===== src/rtl/uart_mode_decoder.sv =====
// 8N1 UART receiver that decodes single-character commands into one-hot mode flags a..f.
// Define UART_PARITY_EN to receive 8E1 frames with even-parity checking.
module uart_mode_decoder #(
    parameter int unsigned CLK_HZ       = 25000000,
    parameter int unsigned BAUD         = 115200,
    parameter int unsigned CLKS_PER_BIT = CLK_HZ / BAUD
) (
    input  logic       clk,
    input  logic       reset,
    input  logic       rx,
    output logic       a,
    output logic       b,
    output logic       c,
    output logic       d,
    output logic       e,
    output logic       f,
    output logic [7:0] rx_byte,
    output logic       rx_valid,
    output logic       cmd_valid,
    output logic       frame_err
);

    localparam int unsigned CW = $clog2(CLKS_PER_BIT);
    localparam logic [CW-1:0] FULL_LAST = CW'(CLKS_PER_BIT - 1);
    localparam logic [CW-1:0] HALF_LAST = CW'(CLKS_PER_BIT / 2 - 1);

`ifdef UART_PARITY_EN
    typedef enum logic [2:0] {
        StIdle, StStart, StData, StParity, StStop, StWaitIdle
    } state_e;
`else
    typedef enum logic [2:0] {
        StIdle, StStart, StData, StStop, StWaitIdle
    } state_e;
`endif

    state_e        state_q, state_d;
    logic          rx_meta_q, rxs_q;
    logic [CW-1:0] cnt_q, cnt_d;
    logic [2:0]    bit_q, bit_d;
    logic [7:0]    shift_q, shift_d;
    logic          done_q, done_d;
    logic          err_q, err_d;
    logic [5:0]    flags_q;
    logic [7:0]    rx_byte_q;
    logic          rx_valid_q, cmd_valid_q;
    logic          par_ok;
    logic          cmd_hit;
    logic [5:0]    cmd_flags;
    logic [7:0]    lower;
    logic [2:0]    cmd_idx;

`ifdef UART_PARITY_EN
    logic par_err_q, par_err_d;
    assign par_ok = !par_err_q;
`else
    assign par_ok = 1'b1;
`endif

    always_ff @(posedge clk or posedge reset) begin
        if (reset) begin
            rx_meta_q   <= 1'b1;
            rxs_q       <= 1'b1;
            state_q     <= StIdle;
            cnt_q       <= '0;
            bit_q       <= '0;
            shift_q     <= '0;
            done_q      <= 1'b0;
            err_q       <= 1'b0;
            flags_q     <= '0;
            rx_byte_q   <= '0;
            rx_valid_q  <= 1'b0;
            cmd_valid_q <= 1'b0;
`ifdef UART_PARITY_EN
            par_err_q   <= 1'b0;
`endif
        end else begin
            rx_meta_q   <= rx;
            rxs_q       <= rx_meta_q;
            state_q     <= state_d;
            cnt_q       <= cnt_d;
            bit_q       <= bit_d;
            shift_q     <= shift_d;
            done_q      <= done_d;
            err_q       <= err_d;
            rx_valid_q  <= done_q;
            cmd_valid_q <= done_q && cmd_hit;
            if (done_q) rx_byte_q <= shift_q;
            if (done_q && cmd_hit) flags_q <= cmd_flags;
`ifdef UART_PARITY_EN
            par_err_q   <= par_err_d;
`endif
        end
    end

    always_comb begin
        state_d = state_q;
        cnt_d   = cnt_q + CW'(1);
        bit_d   = bit_q;
        shift_d = shift_q;
        done_d  = 1'b0;
        err_d   = 1'b0;
`ifdef UART_PARITY_EN
        par_err_d = par_err_q;
`endif
        unique case (state_q)
            StIdle: begin
                cnt_d = '0;
`ifdef UART_PARITY_EN
                par_err_d = 1'b0;
`endif
                if (!rxs_q) begin
                    state_d = StStart;
                    bit_d   = '0;
                end
            end
            StStart: begin
                if (cnt_q == HALF_LAST) begin
                    cnt_d   = '0;
                    state_d = rxs_q ? StIdle : StData;
                end
            end
            StData: begin
                if (cnt_q == FULL_LAST) begin
                    cnt_d   = '0;
                    shift_d = {rxs_q, shift_q[7:1]};
                    if (bit_q == 3'd7) begin
`ifdef UART_PARITY_EN
                        state_d = StParity;
`else
                        state_d = StStop;
`endif
                    end else begin
                        bit_d = bit_q + 3'd1;
                    end
                end
            end
`ifdef UART_PARITY_EN
            StParity: begin
                if (cnt_q == FULL_LAST) begin
                    cnt_d     = '0;
                    par_err_d = ^{shift_q, rxs_q};
                    state_d   = StStop;
                end
            end
`endif
            StStop: begin
                if (cnt_q == FULL_LAST) begin
                    cnt_d = '0;
                    if (rxs_q && par_ok) begin
                        done_d  = 1'b1;
                        state_d = StIdle;
                    end else begin
                        err_d   = 1'b1;
                        state_d = rxs_q ? StIdle : StWaitIdle;
                    end
                end
            end
            StWaitIdle: begin
                cnt_d = '0;
                if (rxs_q) state_d = StIdle;
            end
            default: begin
                cnt_d   = '0;
                state_d = StIdle;
            end
        endcase
    end

    // Folding bit 5 maps 'A'..'F' onto 'a'..'f'; no other byte lands in that range.
    always_comb begin
        cmd_hit   = 1'b0;
        cmd_flags = '0;
        lower     = shift_q | 8'h20;
        cmd_idx   = lower[2:0] - 3'd1;
        if (shift_q == 8'h30) begin
            cmd_hit = 1'b1;
        end else if (lower >= 8'h61 && lower <= 8'h66) begin
            cmd_hit   = 1'b1;
            cmd_flags = 6'b000001 << cmd_idx;
        end
    end

    assign {f, e, d, c, b, a} = flags_q;
    assign rx_byte   = rx_byte_q;
    assign rx_valid  = rx_valid_q;
    assign cmd_valid = cmd_valid_q;
    assign frame_err = err_q;

endmodule


===== config.mk =====
export PLATFORM = ihp-sg13g2
export DESIGN_NAME = uart_mode_decoder
export DESIGN_NICKNAME = d
export VERILOG_FILES = /design/src/rtl/uart_mode_decoder.sv
export SDC_FILE = /design/constraint.sdc
export NUM_CORES = 1
export LEC_CHECK = 0
export ABC_AREA = 1
export ABC_CLOCK_PERIOD_IN_PS = 1100
export BUFFER_PORTS_ARGS = -buffer_cell sg13g2_buf_2
export CORE_MARGIN = 25
export CORE_UTILIZATION = 32
export CTS_CLUSTER_SIZE = 5
export DETAILED_ROUTE_END_ITERATION = 8
export PLACE_DENSITY = 0.55
export SETUP_SLACK_MARGIN = 0.1
export SYNTH_ARGS = -nofsm -noshare
export SYNTH_HDL_FRONTEND = slang
export SYNTH_SLANG_ARGS = --single-unit

===== constraint.sdc =====
create_clock -name clk -period 1.1 [get_ports clk]
set_input_delay 0.22 -clock clk [delete_from_list [all_inputs] [get_ports clk]]
set_output_delay 0.22 -clock clk [all_outputs]
set_load 0.03 [all_outputs]

==> results of run 1 <==
-- state kept, by name, indices dropped and copies added, names as in the netlist --
name	flops
bit_q	3
rxs_q	1
cnt_q	8
flags_q	6
state_q	3
rx_byte	8
done_q	1
frame_err	1
shift_q	8
cmd_valid	1
rx_meta_q	1
rx_valid	1
-- critical path: stages, from the launching register on --
cell	delay, ps
dfrbpq_1	190
nor2b_2	130
nand4_1	160
o21ai_1	210
nand2_2	100
nor2_1	60
nor2b_1	30
-- where the power goes --
part	switching [mW]	internal, mW	total, mW
logic	0.247	0.147	0.394
registers	0.0566	2.18	2.24
clock network	0.347	0.317	0.664
total	0.651	2.64	3.30
-- per-stage QoR --
stage / cell area [sq um] / setup WS (ps) / utilization / hold slack [ps]
CTS: 4090 / 101.9 / 0.3795 / 84.58
floorplan: 3627 / 210.0 / - / 183.6
global placement: 3901 / 63.89 / 0.3620 / 184.2
global route: 4209 / -16.17 / 0.3906 / 69.95
detailed placement: 3901 / 68.26 / 0.3620 / 184.2
finish: 4209 / 110.4 / 0.3906 / 96.51
-- layout make-up --
type	instances	area, sq um
repair buffers	43	395.5
clock buffers	9	130.6
flip-flops and latches	42	2074
multi-input cells	158	1397
clock inverters	6	32.66
fillers	719	6568
inverters	31	179.6
-- worst max path at each step --
stage	from	endpoint	slack (ps)	depth (start not counted)
floorplan	shift_q[2]	flags_q[2]	210	8
global placement	shift_q[0]	flags_q[2]	60	8
detailed placement	shift_q[2]	flags_q[4]	70	8
CTS	state_q[0]	shift_q[1]	100	6
global route	cnt_q[4]	bit_q[0]	-20	6
finish	cnt_q[4]	bit_q[0]	110	6
-- cell usage after synthesis --
library cell / number
nand2_1: 49
dfrbpq_1: 42
inv_1: 29
nor2_1: 28
a21oi_1: 15
o21ai_1: 11
nand2_2: 10
nor3_1: 10
nor2_2: 8
nand3_1: 7
nor2b_1: 6
nand4_1: 4
and2_1: 2
buf_1: 2
inv_2: 2
nor4_1: 2
a21oi_2: 1
and2_2: 1
buf_4: 1
nand2b_2: 1
nand3b_1: 1
nor3_2: 1
xnor2_1: 1
-- per-layer routing --
layer / track usage / share of wire / routed length, um / vias to the layer above
Metal1: - / - / - / 880
Metal2: 0.08051 / 0.51 / 3013 / 712
Metal4: 0 / 0.0044 / 26 / 2
Metal5: 0 / 0.0055 / 32 / -
Metal3: 0.06158 / 0.48 / 2780 / 7
-- logic make-up (layout without fill, tap and decap cells) --
group | count (synthesis) | after routing
simple gates | 130 | 130
flops | 42 | 42
buf+inv | 34 | 89
compound gates | 27 | 27
xor+xnor | 1 | 1
-- timing repair --
item | CTS | global route
setup buffers | 3 | 8
resized for setup | 1 | 21
pin swaps | 1 | 7
gates cloned | 0 | 0
endpoints found under the setup margin | 6 | 25
==> run_results.csv, run 1 <==
group,metric,value,unit
placement,io_buffers,19,
synthesis,synth-compound-area-share,0.06907,
finish,nets,288,
clocking,htreeDepth,3,
power_and_ir_drop,powerDensity,782.9,mW/mm^2
clocking,path_clk_slew,50,ps
clocking,clockBufferDepth,2,
detailed_routing,vias,1601,
worst_setup_path,cp.required,1220,ps
synthesis,synthTopCellsByArea,"dfrbpq_1, nand2_1, nor2_1",
grt,antenna_found_initial,0,
die,dieArea,0.02447,sq mm
worst_setup_path,crit_arrival,1110,ps
power_and_ir_drop,fin_total_pwr,3.295,mW
detailed_routing,routed_via_density,5.540,
synthesis,yosys.area_share.simple,0.3038,
synthesis,syn_nets,237,
worst_setup_path,cp_max_fo,3,
synthesis,syn_area_per_cell,15.49,sq um
synthesis,synth_top_area_share,0.5676,
sta,finalMaxSlewViolations,0,
finish,final_common_cell,"nand2_1",
finish,drive_above_1_share,0.2768,
clocking,clock_latency,230,ps
synthesis,ys_seq_area_frac,0.5676,
detailed_routing,dr.pass1.iters,4,
clocking,postCtsHoldBufs,0,
sta,rsz0062_at_grt,"true",
job,max-cap-violations,0,
hold_path,hold_depth,2,
die,boundaryPins,20,
detailed_routing,routed_wirelength,5852,um
placement,place_hpwl,4348,um
die,coreArea,0.01078,sq mm
sta,fin_worst_skew,7.066,ps
worst_setup_path,timing.rr.start,"cnt_q[4]",
finish,syn2layout_area_growth,16.12,%
clocking,tritoncts,"done",
synthesis,syn-cell-area,0.003625,sq mm
clocking,cts-root-buf,"buf_4",
sta,hold_viol,0,
worst_setup_path,cp-start-kind,"register",
synthesis,syn_inst,234,
synthesis,synth_top_cell_by_area,"dfrbpq_1",
sta,maxSlewHeadroom,0.9071,
synthesis,synth_cell_type_count,23,
synthesis,ys_seq_elements,42,
synthesis,synth_xor_area_frac,0.004004,
hold_path,worstHoldPathType,"in2reg",
detailed_routing,wl_per_cell,20.25,um
detailed_routing,drcViolationCount,0,
hold_path,hold_end,"rx_meta_q",
grt,track_usage,0.03505,
worst_setup_path,end_kind,"register",
grt,grt_pass1_wl,9597,um
outcome,status,"complete, no violations",
sta,setup_tns,0,ps
sta,max_freq,1.011,GHz
finish,fin_cells,289,
worst_setup_path,reg2reg_slack,110,ps
clocking,numClockSinks,42,
placement,place.gp.congestion,0.4839,
sta,tightest_slew,232.8,ps
power_and_ir_drop,p_leak,421.9,nW
die,start_util,0.3364,
sta,fin_crit_sh,0.8996,
worst_setup_path,r2r_cells,6,
sta,setup_violations,0,
sta,post-route-min-period,989.6,ps
die,core.rowCount,27,
synthesis,synthMuxAreaShare,0,
finish,layout_common_cells,"nand2_1, dfrbpq_1, inv_1",
synthesis,synth_comb_area_leader,"simple AND/OR/NAND/NOR gates",
worst_setup_path,r2r-end,"bit_q[0]",
power_and_ir_drop,peakVddDrop,3.879,mV
hold_path,hold_start,"rx",
worst_setup_path,critPathKind,"reg2reg",
die,fp.dieW,156.4,um
grt,grt_start_max_net_pins,9,
clocking,cts_made_buffers,9,
die,chipHeight,156.4,um
detailed_routing,drt_iter0_markers,92,
grt,grt_overflow,0,
die,taps,0,
finish,antenna_cells,0,
placement,dp_cells,263,
sta,fanout_violations,0,
synthesis,ys_warn_count,1,
grt,grt_pass1_vias,1668,
detailed_routing,postRouteAntennaNets,0,
Note: power is estimated with default switching activity, not from simulation.
==> inputs of run 2 (changes only) <==
Settings changed: CORE_MARGIN 25 to 20.
==> run_results.csv, run 2 (same netlist as run 1, synthesis figures left out) <==
group,metric,value,unit
detailed_routing,drcViolationCount,0,
worst_setup_path,r2r_cells,8,
placement,io_buffers,19,
power_and_ir_drop,peakVddDrop,5.133,mV
sta,fin_crit_sh,0.8905,
clocking,numClockSinks,42,
worst_setup_path,cp-start-kind,"register",
outcome,status,"complete, no violations",
clocking,tritoncts,"done",
sta,hold_viol,0,
sta,setup_tns,0,ps
grt,grt_pass1_wl,9208,um
sta,rsz0062_at_grt,"true",
grt,grt_start_max_net_pins,9,
detailed_routing,routed_wirelength,5724,um
worst_setup_path,end_kind,"register",
finish,final_common_cell,"nand2_1",
die,chipHeight,146.4,um
sta,post-route-min-period,979.6,ps
detailed_routing,drt_iter0_markers,49,
sta,hold-worst-slack,91.52,ps
die,fp.dieW,146.4,um
finish,drive_above_1_share,0.2924,
power_and_ir_drop,powerDensity,757.6,mW/mm^2
worst_setup_path,crit_arrival,1100,ps
clocking,clockBufferDepth,2,
power_and_ir_drop,p_leak,418.7,nW
clocking,postCtsHoldBufs,0,
job,max-cap-violations,0,
clocking,path_clk_slew,50,ps
worst_setup_path,cp_max_fo,6,
die,boundaryPins,20,
finish,nets,300,
die,coreArea,0.01083,sq mm
finish,syn2layout_area_growth,19.37,%
sta,maxSlewHeadroom,0.8968,
hold_path,hold_depth,2,
placement,dp_cells,263,
detailed_routing,wl_per_cell,19.02,um
grt,track_usage,0.03860,
grt,grt_overflow,0,
die,start_util,0.3348,
finish,layout_common_cells,"nand2_1, inv_1, dfrbpq_1",
die,taps,0,
sta,fin_worst_skew,3.835,ps
grt,grt_pass1_vias,1648,
clocking,cts-root-buf,"buf_4",
worst_setup_path,reg2reg_slack,120,ps
sta,final.setup.worst_slack,120.4,ps
finish,antenna_cells,0,
detailed_routing,postRouteAntennaNets,0,
detailed_routing,dr.pass1.iters,4,
sta,max_freq,1.021,GHz
worst_setup_path,timing.rr.start,"shift_q[7]",
sta,fanout_violations,0,
worst_setup_path,r2r-end,"flags_q[4]",
detailed_routing,routed_via_density,5.282,
placement,place_hpwl,4111,um
finish,fin_cells,301,
finish,utilization,0.3997,
worst_setup_path,cp.required,1220,ps
die,core.rowCount,27,
sta,finalMaxSlewViolations,0,
sta,tightest_slew,258.8,ps
hold_path,hold_start,"rx",
hold_path,hold_end,"rx_meta_q",
detailed_routing,vias,1590,
grt,antenna_found_initial,0,
sta,setup_violations,0,
clocking,cts_made_buffers,9,
clocking,clock_latency,230,ps
die,dieArea,0.02144,sq mm
clocking,htreeDepth,3,
placement,place.gp.congestion,0.4726,
hold_path,worstHoldPathType,"in2reg",
worst_setup_path,critPathKind,"reg2reg",
placement,post-place-ws,78.51,ps
==> run 2: cell types whose count changed in the layout (fill, tap and decap cells not counted), moves of 2 or more <==
cell and change:
inv_4 +2, dfrbpq_1 -4, nand2_2 +4, dfrbpq_2 +4, inv_2 -2, nand2_1 -4
buf_4 -3, buf_1 +11, buf_2 +3
==> run 2: per-stage QoR <==
step	cell area [sq um]	power (mW)
floorplan	3627	2.520
global placement	3910	2.613
detailed placement	3910	2.611
CTS	4097	3.298
global route	4327	3.418
finish	4327	3.278
==> run 2: how the worst max path moves through the flow <==
stage | from | end | slack, ps | cells past startpoint
after floorplan | shift_q[2] | flags_q[2] | 210 | 8
after global placement | shift_q[2] | flags_q[2] | 70 | 8
after detailed placement | shift_q[2] | flags_q[2] | 80 | 8
after CTS | shift_q[7] | flags_q[2] | 100 | 9
after global routing | cnt_q[4] | bit_q[1] | 30 | 6
final | shift_q[7] | flags_q[4] | 120 | 8
==> run 2: what timing repair did <==
action                                  in CTS  in global routing
setup buffers                                2                 21
pin swaps                                    2                  8
resized for setup                            4                 26
endpoints found under the setup margin      12                 20
==> run 2: area by class of cell <==
| class | count | area (sq um) |
|---|---|---|
| clock buffers | 9 | 130.6 |
| clock inverters | 6 | 32.66 |
| fillers | 702 | 6499 |
| inverters | 31 | 186.9 |
| multi-input cells | 158 | 1413 |
| flip-flops and latches | 42 | 2081 |
| repair buffers | 55 | 482.6 |
==> run 2: metal layers <==
metal | up-vias | track usage | part of all wire | routed length, um
Metal1 | 901 | - | - | -
Metal3 | 6 | 0.06967 | 0.47 | 2691
Metal4 | 0 | 0 | 0.010 | 57
Metal2 | 683 | 0.08642 | 0.52 | 2975
Metal5 | - | 0 | 0 | 0
==> run 2: power breakdown <==
group / internal (mW) / switching (mW) / total [mW]
combinational: 0.131 / 0.228 / 0.359
clock: 0.317 / 0.362 / 0.679
sequential: 2.18 / 0.0573 / 2.24
total: 2.63 / 0.647 / 3.28
==> run 2: worst max-delay path: stages (launching register included) <==
cell and delay (ps):
dfrbpq_2 190, buf_1 70, nor2_1 100, nand4_1 130, buf_2 110, nand2_2 50, nand2_2 110, nand2_1 60
nand2_1 50
